==> src/rtl/modlin_issue.sv <==
// modlin_issue: issue/writeback controller for the 4-cycle modular linear unit.
// Scoreboards registers so dependent instructions wait for their writeback.
`default_nettype none

`ifndef WORDSZ
`define WORDSZ 16
`endif
`ifndef RFSZLOG2
`define RFSZLOG2 4
`endif

module modlin_issue #(
    parameter int WORDSZ   = `WORDSZ,
    parameter int RFSZLOG2 = `RFSZLOG2,
    parameter int LAT      = 4
) (
    input  logic                clk,
    input  logic                rst_n,
    input  logic                ins_valid,
    output logic                ins_ready,
    input  logic [1:0]          ins_op,
    input  logic [RFSZLOG2-1:0] ins_ra,
    input  logic [RFSZLOG2-1:0] ins_rb,
    input  logic [RFSZLOG2-1:0] ins_rd,
    output logic [RFSZLOG2-1:0] rf_raddr_a,
    output logic [RFSZLOG2-1:0] rf_raddr_b,
    input  logic [WORDSZ-1:0]   rf_rdata_a,
    input  logic [WORDSZ-1:0]   rf_rdata_b,
    output logic                rf_we,
    output logic [RFSZLOG2-1:0] rf_waddr,
    output logic [WORDSZ-1:0]   rf_wdata,
    output logic                lin_en,
    output logic [WORDSZ-1:0]   lin_a,
    output logic [WORDSZ-1:0]   lin_b,
    output logic [RFSZLOG2-1:0] lin_rn,
    output logic [1:0]          lin_op,
    input  logic [RFSZLOG2-1:0] lin_rnq,
    input  logic [WORDSZ-1:0]   lin_res,
    output logic                busy
);

    localparam int c_NREG = 2**RFSZLOG2;

    logic [c_NREG-1:0]   r_pend;
    logic [LAT:0]        r_track;
    logic                r_s1_valid;
    logic [1:0]          r_s1_op;
    logic [RFSZLOG2-1:0] r_s1_rd;

    logic                w_hazard;
    logic                w_fire;
    logic [c_NREG-1:0]   w_set;
    logic [c_NREG-1:0]   w_clr;
    logic [c_NREG-1:0]   w_pend_nxt;

    // rb only matters for the two-operand ops (add/sub have op[1] set)
    always_comb begin
        w_hazard = r_pend[ins_ra]
                 | (ins_op[1] & r_pend[ins_rb])
                 | ((ins_rd != '0) & r_pend[ins_rd]);
    end

    assign ins_ready  = rst_n & ~w_hazard;
    assign w_fire     = ins_valid & ins_ready;
    assign rf_raddr_a = ins_ra;
    assign rf_raddr_b = ins_rb;

    always_comb begin
        w_set = '0;
        w_clr = '0;
        if (w_fire && (ins_rd != '0)) begin
            w_set[ins_rd] = 1'b1;
        end
        if (lin_rnq != '0) begin
            w_clr[lin_rnq] = 1'b1;
        end
        w_pend_nxt = (r_pend & ~w_clr) | w_set;
    end

    always_ff @(posedge clk or negedge rst_n) begin
        if (!rst_n) begin
            r_pend     <= '0;
            r_track    <= '0;
            r_s1_valid <= 1'b0;
            r_s1_op    <= '0;
            r_s1_rd    <= '0;
        end else begin
            r_pend     <= {w_pend_nxt[c_NREG-1:1], 1'b0};
            r_track    <= {r_track[LAT-1:0], w_fire};
            r_s1_valid <= w_fire;
            r_s1_op    <= w_fire ? ins_op : 2'b00;
            r_s1_rd    <= w_fire ? ins_rd : '0;
        end
    end

    // Read data arrives the cycle after the handshake, aligned with stage 1
    assign lin_en = r_s1_valid;
    assign lin_a  = r_s1_valid ? rf_rdata_a : '0;
    assign lin_b  = r_s1_valid ? rf_rdata_b : '0;
    assign lin_rn = r_s1_rd;
    assign lin_op = r_s1_op;

    assign rf_we    = (lin_rnq != '0);
    assign rf_waddr = lin_rnq;
    assign rf_wdata = lin_res;

    assign busy = (|r_track) | (|r_pend);

`ifndef SYNTHESIS
    // WAW stalling makes a same-cycle set/clear of one register impossible
    always @(posedge clk) begin
        if (rst_n) begin
            assert ((w_set & w_clr) == '0);
            assert ((w_clr & ~r_pend) == '0);
        end
    end
`endif

endmodule

`default_nettype wire

==> config.mk <==
export PLATFORM = asap7
export DESIGN_NAME = modlin_issue
export DESIGN_NICKNAME = d
export VERILOG_FILES = /design/src/rtl/modlin_issue.sv
export SDC_FILE = /design/constraint.sdc
export NUM_CORES = 1
export LEC_CHECK = 0
export BUFFER_PORTS_ARGS = -buffer_cell BUFx2_ASAP7_75t_R
export CORE_MARGIN = 2.5
export CORE_UTILIZATION = 42
export CORNER = BC
export DETAILED_ROUTE_END_ITERATION = 10
export PLACE_DENSITY = 0.89
export SYNTH_ARGS = -nofsm -noshare
export SYNTH_HDL_FRONTEND = slang
export SYNTH_SLANG_ARGS = --single-unit
export TNS_END_PERCENT = 20
==> constraint.sdc <==
# times in ps, capacitances in fF
create_clock -name clk -period 255 [get_ports clk]
set_clock_uncertainty 20 [all_clocks]
set_input_delay 38.25 -clock clk [delete_from_list [all_inputs] [get_ports clk]]
set_output_delay 38.25 -clock clk [all_outputs]
set_load 5 [all_outputs]
==> out/qor.yml, run 1 <==
rrSetupSlack_ps: 7
ys_async_sr_fraction_pct: 100
drive_gt1_share_pct: 55.3
ir_drop_v: 0.00251
r2r_end: "lin_rn[1]"
p_int_uw: 235
synth_comb_area_leader: "simple AND/OR/NAND/NOR gates"
timing.rr.start: "r_pend[13]"
setup_tns_ps: -46.5
via_count: 3075
hp-class: "input pin to async pin"
grt_pass1_wl_um: 1570
core_area_um2: 72.8
clk_pin_slew_ps: 33
p_clk_share_pct: 16.5
drc: 0
num_io_pins: 139
clockRootBuffer: "BUFx2"
synth_simple_gate_area_share_pct: 37.3
cts-htree-levels: 1
min_period_ps: 294
ant_nets: 0
antenna_cells: 0
violations: "negative setup slack"
synthDistinctLibCells: 29
p_leak_uw: 0.0254
clkLatencyLatePin_ps: 38
fin_ws_ps: -39.0
wl_per_cell_um: 2.25
post_synth.cell_area_avg_um2: 0.115
pwr-share-seq_pct: 31.4
ys_seq_area_share_pct: 30.4
synth_seq_cells: 26
drv_slew: 0
fmax_mhz: 3400
finalPower_uw: 405
cts_buffers: 3
startpoint_type: "flop"
maxSlewHeadroom_pct: 78.8
start_util_pct: 44.5
synth_compound_area_share_pct: 15.9
path_max_fanout: 4
cp-end-kind: "primary output"
postPlaceCellArea_um2: 41.2
hold_viol: 0
critical_path_class: "flop to primary output"
status: "finished with violations"
drt_pass1_iterations: 4
required_ps: 197
via_per_inst: 6.58
row_count: 31
synth_common_cells: "AND2x2, BUFx2, INVx1, DFFASRHQNx1, NAND2x1"
yosysMostFrequentCell: "AND2x2"
grt_max_degree: 35
switching_share_pct: 42.0
post-route-period-util_pct: 115
cts_tree: "built"
arrival_ps: 236
grt_usage_pct: 6.40
routed_wl_um: 1050
pwr-share-comb_pct: 52.1
port_buffers: 106
die_h_um: 13.8
r2r_cells: 8
yosys.area.top_type: "DFFASRHQNx1"
yosys.area_share.xor_xnor_pct: 0
synthesis.area_um2: 32.4
fin_nets: 475
dp_hpwl_um: 897
final_util_pct: 58.4
ys.flop_type: "DFFASRHQNx1"
clock-sinks: 26
synthAdderAreaFrac_pct: 0
clockBufferDepth: 2
first_iter_violations: 107
place.gp.congestion: 0.582
syn_to_final_growth_pct: 31.0
dieArea_um2: 190
postSynthCellCount: 281
grt_pass1_vias: 2881
grt_remaining_overflow: 0
synth_top_cell_area_share_pct: 30.4
yosysWarnings: 1
whs_ps: 2.82
p_switching_uw: 170
die_w_um: 13.8
rsz0062_at_grt: "yes"
setup-violations-final: 2
max_slew.worst_pin.slew_ps: 68.0
p_per_area_nw_per_um2: 9540
maxCapViolations: 0
synth_area_leaders: "DFFASRHQNx1, AND2x2, BUFx2"
final_area_um2: 42.5
kinds of logic after synthesis:
kind of cell / count (synthesis)
AO/OA/AOI/OAI: 48
buffers and inverters: 77
AND/OR/NAND/NOR: 129
flip-flops: 26
other: 1
worst max-delay path by stage:
| stage | startpoint | endpoint | slack, ps | cells past startpoint |
|---|---|---|---|---|
| floorplan | r_pend[7] | ins_ready | 0.2 | 7 |
| global placement | ins_rb[0] | ins_ready | -3 | 8 |
| detailed placement | ins_rb[0] | ins_ready | -4 | 8 |
| CTS | r_pend[3] | ins_ready | -35 | 8 |
| global route | r_pend[9] | ins_ready | -43 | 7 |
| finish | r_pend[9] | ins_ready | -39 | 7 |
cell usage in the layout, fill, tap and decap left out, types with 11 or more instances in the layout:
cell         synthesis  routed
OA211x2             11      11
AND3x1              16      16
AO21x1              17      17
NAND2x1             18      18
DFFASRHQNx1         26      26
BUFx2               34     114
TIEHIx1              1      26
BUFx3                1      22
INVx1               34      34
AND2x2              57      56
worst max-delay path, cell delays in order, from the launching register on:
cell and delay, ps:
DFFASRHQNx1 57, AND2x2 23, AO21x1 15, AO22x1 18
OR5x2 41, AND2x4 16, AND2x4 13, BUFx6f 13
registers in the layout, summed over array words and instances, names as in the netlist:
name     count
r_pend      15
r_track      5
lin_rn       4
lin_op       2
metal layers:
layer | share of wire, % | wire length [um] | GRT usage [%]
M3 | 44 | 458 | 11.8
M6 | 0 | 0 | 0
M5 | 15 | 156 | 5.41
M4 | 13 | 140 | 3.02
M7 | 0 | 0 | 0
M2 | 28 | 294 | 11.4
stage by stage:
step                      std cells  worst slack, ps
final                           467            -39.0
after global routing            467            -42.9
after CTS                       465            -35.0
after detailed placement        452            -3.69
after global placement          452            -2.60
after floorplan                 306            0.228
cell type report:
cell class                 count  area (um^2)
tap                           62         1.81
fill                         404         30.3
timing repair buffer         136         10.5
tie                           26         1.14
clock buffer                   3        0.219
inverter                      36         1.60
multi-input combinational    177         17.3
sequential                    26         9.86
clock inverter                 1       0.0729
power groups by stage:
| stage | registers (uW) | logic (uW) | clock network (uW) |
|---|---|---|---|
| 5_1_grt | 128 | 220 | 71.3 |
| 6_report | 127 | 211 | 66.7 |
| 3_5_place_dp | 131 | 203 | 0 |
| 2_1_floorplan | 129 | 160 | 0 |
| 4_1_cts | 127 | 210 | 67.5 |
| 3_3_place_gp | 130 | 201 | 0 |
what timing repair did:
item                                    4_1_cts  5_1_grt
setup buffers                                 2        2
hold buffers                                  7        0
pin swaps                                     5        5
endpoints found under the setup margin        2        2
hold endpoints to repair                     30        0
resized for setup                             4        0
(Power assumes the default switching activity.)
==> run 2, diff against run 1 <==
CORE_UTILIZATION = 47   (was 42)
PLACE_DENSITY = 0.94   (was 0.89)
clock period = 300 ps   (was 255 ps; I/O delays follow)
==> out/qor.yml, run 2 (same netlist as run 1, synthesis figures left out) <==
status: "finished with violations"
violations: "negative setup slack"
path_max_fanout: 4  # unchanged
cpPeakStageDelay_ps: 54  # -4 ps
path_delay_family: "simple AND/OR/NAND/NOR gates"
final_area_um2: 41.5  # -2.2%
setup-violations-final: 1  # -1
largest_reg_flops: 15  # unchanged
die_h_um: 13.3  # -3.5%
grt_usage_pct: 6.59  # +0.19 points
post-route-period-util_pct: 102
drive_gt1_share_pct: 54.3  # -1.0 points
clockRootBuffer: "BUFx2"
startpoint_type: "flop"
syn_to_final_growth_pct: 28.2
m2_length_um: 266  # -9.5%
rsz0062_at_grt: "yes"
wl_m4_um: 143  # +2.1%
p_per_area_nw_per_um2: 8290  # -13%
drv_slew: 0  # unchanged
fillCellCount: 368  # -8.9%
clock-sinks: 26  # unchanged
grt_max_degree: 35  # unchanged
ir_drop_v: 0.00265  # +5.5%
critical_path_class: "flop to primary output"
clkLatencyLatePin_ps: 37  # about the same
antenna_cells: 0  # unchanged
rrSetupSlack_ps: 38  # +31 ps
first_iter_violations: 137  # +28%
crit_slowest_cell: "DFFASRHQNx1"
cp-end-kind: "primary output"
max_slew.worst_pin.slew_ps: 149  # +80.9 ps
start_util_pct: 48.4  # +3.9 points
postPlaceCellArea_um2: 39.7  # -3.7%
final_common_cell: "BUFx2"
maxSlewHeadroom_pct: 53.5  # -25 points
p_leak_uw: 0.0248  # -2.7%
dp_hpwl_um: 833  # -7.1%
cts_buffers: 3  # unchanged
drt_pass1_iterations: 4  # unchanged
via_count: 3039  # -1.2%
via_per_inst: 6.66  # +1.2%
grt_remaining_overflow: 0  # unchanged
hp-class: "input pin to flop"
path_cells: "BUFx3, NAND2x1, OA211x2, OR3x1, NAND3x1, AND4x2, AND2x4, BUFx6f"
row_count: 30  # -3.2%
arrival_ps: 241  # +5 ps
die_w_um: 13.3  # -3.5%
port_buffers: 106  # unchanged
ant_nets: 0  # unchanged
grt_pass1_vias: 2864  # -0.59%
fin_nets: 466  # -1.9%
maxCapViolations: 0  # unchanged
required_ps: 235  # +38 ps
regMostFlops: "r_pend"
wl_per_cell_um: 2.24  # -0.22%
num_io_pins: 139  # unchanged
critPathBufInv: 2  # +1
finalPower_uw: 344  # -15%
dieArea_um2: 177  # -6.8%
clk_pin_slew_ps: 33  # about the same
place.gp.congestion: 0.571  # -1.9%
layout_common_cells: "BUFx2, AND2x2, INVx1"
min_period_ps: 306
grt_pass1_wl_um: 1520  # -3.1%
place_ws_ps: 16.7  # +20.4 ps
cts_tree: "built"
fin_ws_ps: -5.76  # +33.3 ps
hold_viol: 0  # unchanged
fmax_mhz: 3270
wl_m3_um: 466  # +1.7%
routed_wl_um: 1020  # -2.6%
drc: 0  # unchanged
core_area_um2: 66.9  # -8.0%
cts-htree-levels: 1  # unchanged
clockBufferDepth: 2  # unchanged
==> run 2: cell count changes in the layout (fill, tap and decap cells not counted), sizes merged <==
cell	before	now
BUF	139	130
==> run 2: area by class of cell <==
class | instances | area (um^2) | area share [%]
Multi-Input combinational cell | 177 | 17.3 | 41.7
Sequential cell | 26 | 9.86 | 23.7
Timing Repair Buffer | 127 | 9.58 | 23.1
Tap cell | 60 | 1.75 | 4.21
Inverter | 36 | 1.60 | 3.86
Tie cell | 26 | 1.14 | 2.74
Clock buffer | 3 | 0.219 | 0.527
Clock inverter | 1 | 0.0729 | 0.176
==> run 2: path summary, 6_finish.rpt <==
check,from,endpoint,cells past startpoint
min,ins_rd[2],lin_rn[2],2
min reg2reg,r_track[3],r_track[4],1
max in group asynchronous,rst_n,r_pend[1],3
min in group asynchronous,rst_n,r_pend[3],3
max,r_pend[7],ins_ready,8
max reg2reg,r_pend[7],lin_rn[2],8
==> run 2: report_power, final <==
| part | internal [uW] | switching, uW |
|---|---|---|
| Clock | 15.8 | 41.1 |
| Sequential | 96.0 | 10.8 |
| Combinational | 86.5 | 94.1 |
==> run 2: timing repair <==
action,in CTS,in global routing
setup buffers,10,3
hold endpoints to repair,3,3
hold buffers,3,1
resized for setup,4,0
pin swaps,3,4
setup endpoints to repair,1,1
==> run 2: through the flow <==
stage / utilization, % / hold WS, ps / TNS, ps / cells
2_1_floorplan: - / 8.10 / 0 / 306
3_3_place_gp: 59.3 / 14.6 / 0 / 435
3_5_place_dp: 59.3 / 15.7 / 0 / 435
4_1_cts: 61.6 / 1.73 / -6.66 / 452
5_1_grt: 62.1 / 1.62 / -10.1 / 456
6_report: 62.1 / 3.20 / -5.76 / 456
==> run 2: layer usage <==
| layer | part of all wire (%) | global-route usage (%) | up-vias |
|---|---|---|---|
| M1 | - | - | 1132 |
| M2 | 26 | 11.9 | 1436 |
| M3 | 46 | 12.7 | 327 |
| M4 | 14 | 2.82 | 140 |
| M5 | 14 | 5.09 | 4 |
| M6 | 0 | 0 | 0 |
| M7 | 0 | 0 | - |
==> run 3, diff against run 2 <==
CORE_UTILIZATION = 42   (was 47)
PLACE_DENSITY = 0.89   (was 0.94)
clock period = 260 ps   (was 300 ps; I/O delays follow)
==> out/qor.yml, run 3 (same netlist as run 1, synthesis figures left out) <==
port_buffers: 106  # unchanged
hold_viol: 0  # unchanged
place.gp.congestion: 0.558  # -2.3%
cp-startpoint: "r_pend[13]"
max_slew.worst_pin.slew_ps: 61.0  # -87.9 ps
grt_pass1_wl_um: 1580  # +3.7%
pwr-share-seq_pct: 30.8  # -0.2 points
row_count: 31  # +3.3%
fin_ws_ps: -31.6  # -25.8 ps
fmax_mhz: 3430
cp-end-kind: "primary output"
wl_m3_um: 488  # +4.7%
syn_to_final_growth_pct: 31.0
pwr-share-comb_pct: 52.5  # about the same
clk_pin_slew_ps: 34  # about the same
violations: "negative setup slack"
clockBufferDepth: 2  # unchanged
core_area_um2: 72.8  # +8.7%
maxSlewHeadroom_pct: 80.9  # +27 points
via_count: 3158  # +3.9%
fillCellCount: 396  # +7.6%
whs_ps: 4.20  # +0.997 ps
rsz0062_at_grt: "yes"
die_w_um: 13.8  # +3.6%
num_io_pins: 139  # unchanged
wl_per_cell_um: 2.24  # -0.28%
dieArea_um2: 190  # +7.3%
die_h_um: 13.8  # +3.6%
required_ps: 201  # -34 ps
start_util_pct: 44.5  # -3.9 points
rrSetupSlack_ps: 4  # -34 ps
final_util_pct: 58.3  # -3.7 points
p_leak_uw: 0.0255  # +3.1%
final_common_cell: "BUFx2"
timing.rr.start: "r_pend[13]"
startpoint_type: "flop"
cts-htree-levels: 1  # unchanged
p_clk_share_pct: 16.7  # +0.2 points
layout_common_cells: "BUFx2, AND2x2, INVx1"
antenna_cells: 0  # unchanged
p_per_area_nw_per_um2: 9470  # +14%
maxCapViolations: 0  # unchanged
grt_remaining_overflow: 0  # unchanged
regMostFlops: "r_pend"
ant_nets: 0  # unchanged
postPlaceCellArea_um2: 40.7  # +2.6%
fin_nets: 476  # +2.1%
largest_reg_flops: 15  # unchanged
critical_path_class: "flop to primary output"
drive_gt1_share_pct: 55.4  # +1.1 points
placed_cells: 448  # +3.0%
p_int_uw: 232  # +17%
switching_share_pct: 42.2  # -0.18 points
path_max_fanout: 4  # unchanged
cts_buffers: 3  # unchanged
final_area_um2: 42.4  # +2.2%
drt_pass1_iterations: 4  # unchanged
routed_wl_um: 1050  # +2.3%
via_per_inst: 6.75  # +1.3%
ir_drop_v: 0.00284  # +7.0%
drv_slew: 0  # unchanged
clkLatencyLatePin_ps: 39  # about the same
cts_tree: "built"
arrival_ps: 233  # -8 ps
setup-violations-final: 2  # +1
p_switching_uw: 170  # +16%
hp-class: "input pin to async pin"
post-route-period-util_pct: 112
drc: 0  # unchanged
status: "finished with violations"
min_period_ps: 292
wl_m4_um: 124  # -13%
setup_tns_ps: -34.0  # -28.2 ps
dp_hpwl_um: 868  # +4.2%
grt_max_degree: 35  # unchanged
clock-sinks: 26  # unchanged
first_iter_violations: 78  # -43%
clockRootBuffer: "BUFx2"
grt_pass1_vias: 2954  # +3.1%
m2_length_um: 295  # +11%
grt_usage_pct: 6.39  # -0.19 points
stdcell_count: 468  # +2.6%
## run 3: final timing paths
kind / to / cells past startpoint
setup / recovery: ins_ready / 8
hold / removal: r_pend[10] / 3
setup reg to reg: lin_rn[0] / 8
hold reg to reg: r_track[3] / 1
max in group asynchronous: r_pend[13] / 3
min in group clk: r_track[0] / 2
## run 3: area by class of cell
cell class	instances	area (um^2)	share of cell area [%]
clock buffers	3	0.219	0.515
clock inverters	1	0.0729	0.172
inverters	36	1.60	3.78
multi-input cells	177	17.3	40.8
flip-flops and latches	26	9.86	23.2
well taps	62	1.81	4.26
tie cells	26	1.14	2.68
repair buffers	137	10.4	24.6
## run 3: worst max-delay path, stage by stage, from the launching register on
cell and delay (ps):
DFFASRHQNx1 55, BUFx3 18, NAND2x1 5, OA211x2 27, OAI21x1 9, AND4x1 22, AND4x2 28, AND2x4 15
BUFx6f 13
## run 3: layer usage
layer	GRT usage, %	vias to the layer above	share of wire, %
M1	-	1152	-
M2	11.7	1561	28
M3	12.3	300	47
M4	2.52	141	12
M5	4.83	4	13
M6	0.0951	0	0
M7	0	-	0
## run 3: through the flow
stage / power [uW] / setup slack, ps
2_1_floorplan: 283 / 0.0319
3_3_place_gp: 320 / -1.35
6_report: 402 / -31.6
5_1_grt: 416 / -36.6
4_1_cts: 401 / -30.1
3_5_place_dp: 322 / -3.79
## run 3: power groups by stage
stage,Sequential [uW],Combinational [uW],Clock (uW)
final,124,211,67.0
after global placement,128,192,0
after floorplan,127,156,0
after CTS,123,210,67.3
after detailed placement,128,194,0
after global routing,125,220,71.3
## run 3: timing repair
item	CTS	global route
pin swaps	4	4
hold endpoints to repair	30	1
hold buffers	6	1
resized for setup	5	0
setup buffers	8	1
setup endpoints to repair	2	4
